### src/rtl/alu_op_sequencer.sv
// alu_op_sequencer
//
// Initiator side of the ALU datapath. Accepts one operation request at a
// time, reads its operands from a small internal register file, drives the
// ALU's A/B/func inputs from registers, captures the combinational ALU
// result one cycle later and writes it back to the register file.
//
// Request handshake (valid/ready):
//   A request transfers on a rising clk edge where instr_valid and
//   instr_ready are both high. instr_ready depends only on the sequencer
//   state (never on instr_valid). While instr_ready is low the request is
//   ignored, and the source must hold instr_valid and all instr_* fields
//   stable until the transfer edge.
//
// Operation timeline (one op every three cycles):
//   IDLE  - instr_ready=1; on accept the operands/func are registered.
//   EXEC  - alu_a/alu_b/alu_func held stable for a full cycle; at the end
//           of this cycle the ALU result is written back.
//   WB    - res_valid is high for exactly this cycle.
//   A dependent op accepted in the following IDLE cycle reads the freshly
//   written value, so no forwarding path exists.
//
// Optional feature (compile-time macro ALU_SEQ_R0_ZERO_EN):
//   Defined   - register 0 reads as zero (operands and dbg port) and writes
//               with rd=0 are dropped; res_valid/res_data/res_rd still
//               report the ALU result with res_rd=0.
//   Undefined - register 0 is an ordinary register.

module alu_op_sequencer #(
    parameter int N    = 32,
    parameter int REGS = 16
) (
    input  logic         clk,
    input  logic         rst,

    // Operation request
    input  logic         instr_valid,
    output logic         instr_ready,
    input  logic [3:0]   instr_func,
    input  logic [3:0]   instr_rd,
    input  logic [3:0]   instr_rs,
    input  logic [3:0]   instr_rt,
    input  logic         instr_use_imm,
    input  logic [N-1:0] instr_imm,

    // ALU interface
    output logic [N-1:0] alu_a,
    output logic [N-1:0] alu_b,
    output logic [3:0]   alu_func,
    input  logic [N-1:0] alu_res,

    // Writeback report
    output logic         res_valid,
    output logic [N-1:0] res_data,
    output logic [3:0]   res_rd,

    // Register file debug read
    input  logic [3:0]   dbg_addr,
    output logic [N-1:0] dbg_data
);

    // ------------------------------------------------------------------
    // State encoding
    // ------------------------------------------------------------------
    typedef enum logic [1:0] {
        IDLE = 2'd0,
        EXEC = 2'd1,
        WB   = 2'd2
    } state_t;

    state_t       state;
    state_t       state_next;

    // ------------------------------------------------------------------
    // Storage
    // ------------------------------------------------------------------
    logic [N-1:0] regfile [REGS];
    logic [3:0]   rd_q;          // destination of the op in flight

    // ------------------------------------------------------------------
    // Control decode
    // ------------------------------------------------------------------
    logic         accept;        // request transfers on this edge
    logic         wb_en;         // ALU result is captured on this edge
    logic         rf_we;         // register file actually written
    logic [N-1:0] op_a;          // operand A as read from the regfile
    logic [N-1:0] op_b;          // operand B (register or immediate)
    logic [N-1:0] rs_val;
    logic [N-1:0] rt_val;

    // Register file read port model. With the r0-zero option, address 0
    // always reads as zero regardless of what the storage holds.
    function automatic logic [N-1:0] rf_read(input logic [3:0] addr);
`ifdef ALU_SEQ_R0_ZERO_EN
        if (addr == 4'd0) begin
            return '0;
        end
`endif
        return regfile[addr];
    endfunction

    // Operand reads happen combinationally in IDLE so they see any write
    // committed at the end of the previous EXEC cycle.
    always_comb begin
        rs_val = rf_read(instr_rs);
        rt_val = rf_read(instr_rt);
        op_a   = rs_val;
        op_b   = instr_use_imm ? instr_imm : rt_val;
    end

    // Debug read port reflects a write from the edge on which it occurs.
    always_comb begin
        dbg_data = rf_read(dbg_addr);
    end

    // ------------------------------------------------------------------
    // FSM: state register
    // ------------------------------------------------------------------
    // Advance the sequencer state; reset returns to IDLE immediately.
    always_ff @(posedge clk or posedge rst) begin
        if (rst) begin
            state <= IDLE;
        end else begin
            state <= state_next;
        end
    end

    // ------------------------------------------------------------------
    // FSM: next-state and handshake decode
    // ------------------------------------------------------------------
    // Decode ready/accept and the next state from the current state.
    always_comb begin
        state_next  = state;
        instr_ready = 1'b0;
        accept      = 1'b0;
        wb_en       = 1'b0;
        case (state)
            IDLE: begin
                // Reset holds the state at IDLE; keep ready low while
                // reset is still asserted.
                instr_ready = ~rst;
                accept      = instr_valid & ~rst;
                if (accept) begin
                    state_next = EXEC;
                end
            end
            EXEC: begin
                wb_en      = 1'b1;
                state_next = WB;
            end
            WB: begin
                state_next = IDLE;
            end
            default: begin
                state_next = IDLE;
            end
        endcase
    end

    // Suppress the storage write for r0 when it is hardwired to zero.
    always_comb begin
`ifdef ALU_SEQ_R0_ZERO_EN
        rf_we = wb_en & (rd_q != 4'd0);
`else
        rf_we = wb_en;
`endif
    end

    // ------------------------------------------------------------------
    // ALU operand registers
    // ------------------------------------------------------------------
    // Load A/B/func and the destination on accept; hold them otherwise so
    // the ALU sees stable inputs through EXEC.
    always_ff @(posedge clk or posedge rst) begin
        if (rst) begin
            alu_a    <= '0;
            alu_b    <= '0;
            alu_func <= 4'd0;
            rd_q     <= 4'd0;
        end else if (accept) begin
            alu_a    <= op_a;
            alu_b    <= op_b;
            alu_func <= instr_func;
            rd_q     <= instr_rd;
        end
    end

    // ------------------------------------------------------------------
    // Writeback report
    // ------------------------------------------------------------------
    // Capture the ALU result at the end of EXEC and pulse res_valid for the
    // WB cycle; res_data/res_rd hold until the next writeback.
    always_ff @(posedge clk or posedge rst) begin
        if (rst) begin
            res_valid <= 1'b0;
            res_data  <= '0;
            res_rd    <= 4'd0;
        end else begin
            res_valid <= wb_en;
            if (wb_en) begin
                res_data <= alu_res;
                res_rd   <= rd_q;
            end
        end
    end

    // ------------------------------------------------------------------
    // Register file storage
    // ------------------------------------------------------------------
    // Clear every entry on reset; otherwise commit the ALU result to rd.
    always_ff @(posedge clk or posedge rst) begin
        if (rst) begin
            for (int i = 0; i < REGS; i++) begin
                regfile[i] <= '0;
            end
        end else if (rf_we) begin
            regfile[rd_q] <= alu_res;
        end
    end

endmodule

### config.mk
export PLATFORM = ihp-sg13g2
export DESIGN_NAME = alu_op_sequencer
export DESIGN_NICKNAME = d
export VERILOG_FILES = /design/src/rtl/alu_op_sequencer.sv
export SDC_FILE = /design/constraint.sdc
export NUM_CORES = 2
export LEC_CHECK = 0
export BUFFER_PORTS_ARGS = -buffer_cell sg13g2_buf_1
export CORE_MARGIN = 35
export CORE_UTILIZATION = 60
export CTS_CLUSTER_SIZE = 7
export DETAILED_ROUTE_END_ITERATION = 10
export GPL_TIMING_DRIVEN = 1
export PLACE_DENSITY = 0.81
export SLEW_MARGIN = 10
export SYNTH_ARGS = -nofsm -noshare
export SYNTH_HDL_FRONTEND = slang
export SYNTH_SLANG_ARGS = --single-unit
### constraint.sdc
create_clock -name clk -period 28.4 [get_ports clk]
set_input_delay 1.42 -clock clk [delete_from_list [all_inputs] [get_ports clk]]
set_output_delay 1.42 -clock clk [all_outputs]
set_load 0.05 [all_outputs]
* Yosys cells after proc, flatten, opt, wreduce, memory -nomap -nowiden
Index checks and enable logic that the tools add are counted.
Widths: inputs -> output; s select.
** Storage, ports and cells
- Logic and storage cells :: 57
- Register bits :: 623
- Output and inout port bits :: 138
** Cells by class
- Equal/unequal tests :: 2
- Reduce and logical (&&, ||, !) cells :: 2
- Bitwise gates (word level) :: 6
- $lt $le $gt $ge :: 5
- Muxes and demuxes :: 18
** Operators with widths (number)
- $bwmux 512 :: 1
- $bmux 32 s4 :: 3
- $mux 32 :: 8
- $demux 32 s4 :: 1
- $ge 5x5->1 const B :: 4
- $not 4->5 :: 4
- $lt 5x1->1 const B :: 1
- $pmux 2 s2 :: 1
- $mux 1 :: 3
- $eq 2x1->1 const B :: 1
- $logic_not 2->1 :: 1
- $mux 2 :: 1
- $ne 2x2->1 const B :: 1
- $and 1x1->1 :: 1
- $logic_and 1x1->1 :: 1
- $not 1->1 :: 1

* Depth between registers and ports, before layout
- Word-level depth :: 6
- Gate-level depth with buffers :: 9
- Mapped depth without buffers :: 6

* Worst setup path after synthesis
Ideal clock, no wire load.
- Path type :: in2reg
- Start point :: in rst
- End point :: reg alu_b[1]
- Arrival time :: 11.880 ns
- Setup slack :: 16.399 ns
- Stages :: 9
- Buffers on the path :: 3
- Library setup time :: 0.121 ns
- Data required time :: 28.279 ns
- Path through :: inv_1 -> nand3_1 -> buf_4 -> inv_4 -> and2_1 -> buf_4 -> buf_8 -> a221oi_1 -> nand2_1
** On the way
- Word-level cells in the longest chain between the ends :: 3
** RTL lines
- from (decl) :: line 34 : input logic rst,
- $not 1->1 :: line 142 : accept = instr_valid & ~rst;
- $and 1x1->1 :: line 142
- $mux 1 :: line 137 : case (state)
- to (signal assigned) :: line 182 : alu_b <= op_b;
- to (decl) :: line 48 : output logic [N-1:0] alu_b,
Every way passes these cells.
A chain may end at the register's enable or synchronous reset.

* Worst setup path in the final report
- Start point :: in dbg_addr[2]
- End point :: out dbg_data[8]
** On the way
- Word-level cells in the longest chain between the ends :: 4
** RTL lines
- from (decl) :: line 58 : input logic [3:0] dbg_addr,
- $not 4->5 (implied by the code) :: line 99 : return regfile[addr];
- $bmux 32 s4 :: line 99
- $mux 32 (implied by the code) (2 in series) :: line 99
- to (decl) :: line 59 : output logic [N-1:0] dbg_data
Every way passes these cells. The select of a mux whose other input is x is not followed.

==> flow_results.xml <==
<?xml version="1.0" encoding="UTF-8"?>
<metrics>
  <group name="status">
    <metric name="outcome" unit="">finished, violations left</metric>
    <metric name="failed_checks" unit="">max-fanout violations</metric>
  </group>
  <group name="grt">
    <metric name="gr-total-overflow" unit="">0</metric>
    <metric name="number_of_global_route_vias_before_repair" unit="">24450</metric>
    <metric name="number_of_antenna_violations_at_the_first_check_in_global_routing" unit="">0</metric>
    <metric name="wire_length_of_the_first_global_routing_pass" unit="mm">214.8</metric>
    <metric name="grt_max_degree" unit="">17</metric>
    <metric name="grt_use_total" unit="">0.1171</metric>
    <metric name="grt_use_metal2" unit="">0.2843</metric>
    <metric name="global_route.usage.metal4" unit="">0.003608</metric>
    <metric name="gr-usage-metal3" unit="">0.1897</metric>
    <metric name="grt_busiest_layer" unit="">Metal2</metric>
  </group>
  <group name="cts">
    <metric name="cts_made_buffers" unit="">106</metric>
    <metric name="clock_tree_from_tritoncts" unit="">built</metric>
    <metric name="clock-root-buffer" unit="">buf_16</metric>
    <metric name="holdBufCountCts" unit="">0</metric>
    <metric name="postCtsSetupBuffers" unit="">0</metric>
    <metric name="quantity_of_gates_resized_following_cts" unit="">0</metric>
    <metric name="clock_path_buffers" unit="">3</metric>
    <metric name="htree_levels" unit="">4</metric>
    <metric name="clkTransAtPathRegs" unit="ps">20</metric>
    <metric name="clock-sinks" unit="">623</metric>
    <metric name="clk-insertion-delay-late" unit="ps">350</metric>
  </group>
  <group name="yosys">
    <metric name="synth_top_cell_by_area" unit="">dfrbpq_1</metric>
    <metric name="synthesized_net_count" unit="">2384</metric>
    <metric name="mux_contribution_to_synthesized_area" unit="">0.4268</metric>
    <metric name="synth_largest_type_area_fraction" unit="">0.4647</metric>
    <metric name="netlist_top_cells_area" unit="">dfrbpq_1, mux4_1, mux2_1</metric>
    <metric name="xor_xnor_cell_area_share_of_the_yosys_netlist" unit="">0</metric>
    <metric name="synthesis.yosys.warnings" unit="">1</metric>
    <metric name="simple_gate_share_of_the_synthesized_area" unit="">0.02135</metric>
    <metric name="synthFlopType" unit="">dfrbpq_1</metric>
    <metric name="area_fraction_in_compound_gates_after_synthesis" unit="">0.01860</metric>
    <metric name="postSynthRegisterBits" unit="">623</metric>
    <metric name="avgSynthCellArea" unit="um^2">28.61</metric>
    <metric name="synth_comb_area_leader" unit="">multiplexers</metric>
    <metric name="syn_inst" unit="">2296</metric>
    <metric name="ys_seq_area_frac" unit="">0.4647</metric>
    <metric name="yosysUniqueCellTypes" unit="">34</metric>
    <metric name="netlist_area" unit="um^2">65680</metric>
  </group>
  <group name="sta">
    <metric name="timing_max_transition_violations_final" unit="">0</metric>
    <metric name="timing.final.ws_setup" unit="ps">23030</metric>
    <metric name="fin_worst_hold_slack" unit="ps">292.2</metric>
    <metric name="rsz0062_at_grt" unit="">false</metric>
    <metric name="max_fanout_violation_count" unit="">1</metric>
    <metric name="report.final.setup_viol" unit="">0</metric>
    <metric name="maxClockFrequency" unit="MHz">186.2</metric>
    <metric name="skew" unit="ps">18.92</metric>
    <metric name="worst_pin_slew" unit="ps">814.5</metric>
    <metric name="totalNegativeSetupSlack" unit="ps">0</metric>
    <metric name="finalWorstPathRequiredPeriod" unit="ps">5370</metric>
    <metric name="total_count_of_hold_check_failures_in_the_final_report" unit="">0</metric>
    <metric name="fin_crit_sh" unit="">0.1891</metric>
    <metric name="timing.slew.headroom" unit="">0.6752</metric>
  </group>
  <group name="cells_and_area">
    <metric name="layout.cells.most_common" unit="">mux2_1</metric>
    <metric name="drive_gt1_frac" unit="">0.04686</metric>
    <metric name="final_cell_mix" unit="">mux2_1, buf_1, dfrbpq_1</metric>
    <metric name="finish.net_count" unit="">2857</metric>
    <metric name="utilization_of_the_core_after_routing" unit="">0.6627</metric>
    <metric name="antennaDiodeCount" unit="">0</metric>
    <metric name="synthToLayoutAreaGrowth" unit="%">8.466</metric>
  </group>
  <group name="setup_path">
    <metric name="timing.critical_path.to_type" unit="">primary output</metric>
    <metric name="cp-start-kind" unit="">input pin</metric>
    <metric name="cpLargestDelayFamily" unit="">buffers and inverters</metric>
    <metric name="worst_path_max_delay_cell" unit="">buf_1</metric>
    <metric name="critical_path_peak_fanout" unit="">8</metric>
    <metric name="slowest_delay" unit="ps">350</metric>
    <metric name="setup.worst_path.class" unit="">input pin to primary output</metric>
    <metric name="critical_path_buf_inv_count" unit="">7</metric>
    <metric name="critPathRequiredTime" unit="ps">26980</metric>
    <metric name="cp_cell_sequence" unit="">buf_1, buf_1, buf_1, buf_1, buf_1, buf_1, mux4_1, mux4_1, buf_1</metric>
    <metric name="cpMostUsedCell" unit="">buf_1</metric>
    <metric name="cp.arrival" unit="ps">3950</metric>
  </group>
  <group name="placed_design">
    <metric name="dp_hpwl" unit="mm">111.2</metric>
    <metric name="post-place-ws" unit="ps">23050</metric>
    <metric name="numPortBuffers" unit="">225</metric>
    <metric name="finalWeightedCongestion" unit="">0.5386</metric>
  </group>
  <group name="floorplanning">
    <metric name="n_tap_cell" unit="">0</metric>
    <metric name="die_h" unit="um">400.9</metric>
    <metric name="design.core.area" unit="um^2">107500</metric>
    <metric name="rows" unit="">86</metric>
    <metric name="floorplan.die.width" unit="um">400.9</metric>
    <metric name="top_level_ports" unit="">226</metric>
    <metric name="die_area" unit="um^2">160700</metric>
    <metric name="initial_utilization" unit="">0.6110</metric>
  </group>
  <group name="power">
    <metric name="share_seq_of_total_power" unit="">0.539</metric>
    <metric name="part_of_the_total_power_dissipated_in_the_clock_network" unit="">0.249</metric>
    <metric name="intPower" unit="uW">2617</metric>
    <metric name="netSwitchingFraction" unit="">0.2375</metric>
    <metric name="leakagePower" unit="uW">2.866</metric>
    <metric name="vdd_ir_drop_max" unit="mV">0.9773</metric>
    <metric name="power.switching" unit="uW">816.2</metric>
    <metric name="power.density_cell_area" unit="nW/um^2">48.23</metric>
    <metric name="share_comb_of_total_power" unit="">0.211</metric>
  </group>
  <group name="detailed_routing">
    <metric name="drt_iter0_markers" unit="">1635</metric>
    <metric name="postRouteWirelength" unit="mm">148.1</metric>
    <metric name="drtPass1Iterations" unit="">5</metric>
    <metric name="ant_nets" unit="">0</metric>
    <metric name="detailed_route_vias_per_instance" unit="">8.570</metric>
    <metric name="avgRoutedWirePerCell" unit="um">53.40</metric>
    <metric name="routed-via-count" unit="">23770</metric>
    <metric name="route.detailed.drc" unit="">0</metric>
  </group>
  <group name="run">
    <metric name="max_cap_viol_count" unit="">0</metric>
  </group>
  <group name="hold_path">
    <metric name="hold_class" unit="">flop to flop</metric>
  </group>
</metrics>
-- Yosys cell counts (11+ instances only) --
| cell type | count |
|---|---|
| a221oi_1 | 27 |
| a22oi_1 | 38 |
| and3_1 | 27 |
| buf_1 | 87 |
| buf_16 | 18 |
| buf_2 | 56 |
| buf_4 | 66 |
| buf_8 | 58 |
| dfrbpq_1 | 623 |
| inv_1 | 34 |
| mux2_1 | 680 |
| mux4_1 | 412 |
| nand2_1 | 59 |
| nand2b_1 | 11 |
| nand3_1 | 12 |
| o21ai_1 | 44 |
-- metrics by stage --
| step | cell area, um^2 | std cells | power [uW] |
|---|---|---|---|
| after floorplan | 65680 | 2296 | 2408 |
| after global placement | 66120 | 2661 | 2539 |
| after detailed placement | 66120 | 2661 | 2569 |
| after CTS | 71250 | 2774 | 3424 |
| after global routing | 71250 | 2774 | 3534 |
| final | 71250 | 2774 | 3436 |
-- cell type report --
cell class | instances | area, um^2
fillers | 4355 | 36260
flip-flops and latches | 623 | 30520
multi-input cells | 1351 | 30660
clock buffers | 113 | 5126
inverters | 37 | 221.4
repair buffers | 650 | 4717
-- per-layer routing --
layer | vias up | share of wire | routed length [um]
Metal5 | - | 0.00081 | 120
Metal4 | 16 | 0.045 | 6684
Metal3 | 885 | 0.46 | 67700
Metal2 | 12010 | 0.50 | 73640
Metal1 | 10860 | - | -
-- kinds of logic (layout without fill, tap and decap cells) --
group	Yosys count	after routing
buf+inv	322	800
simple gates	148	148
flops	623	623
mux	1092	1092
compound gates	111	111
-- state kept, by name (all words and copies together) (netlist names) --
register,count
alu_b,32
rd_q,4
state,2
res_valid,1
alu_a,32
alu_func,4
regfile,512
res_rd,4
res_data,32
-- path summary, 6_finish.rpt --
path	start	end	slack [ps]	depth (start not counted)
min reg2reg	res_rd[1]	res_rd[1]	290	2
max	dbg_addr[2]	dbg_data[8]	23030	9
min in group asynchronous	rst	res_valid	1560	3
min	res_rd[1]	res_rd[1]	290	2
max reg2reg	state[1]	regfile[116]	25460	7
max in group asynchronous	rst	alu_b[17]	24860	11
-- power groups by stage --
stage	logic, uW	clock network [uW]	registers (uW)
after floorplan	527	0	1880
after global placement	705	0	1830
after detailed placement	721	0	1850
after CTS	727	853	1840
after global routing	770	886	1880
final	726	856	1850
-- tightest hold or removal path: stages (launching register included) --
cell,delay (ps)
dfrbpq_1,170
nand2_1,40
o21ai_1,50
Note: power is estimated with default switching activity, not from simulation.
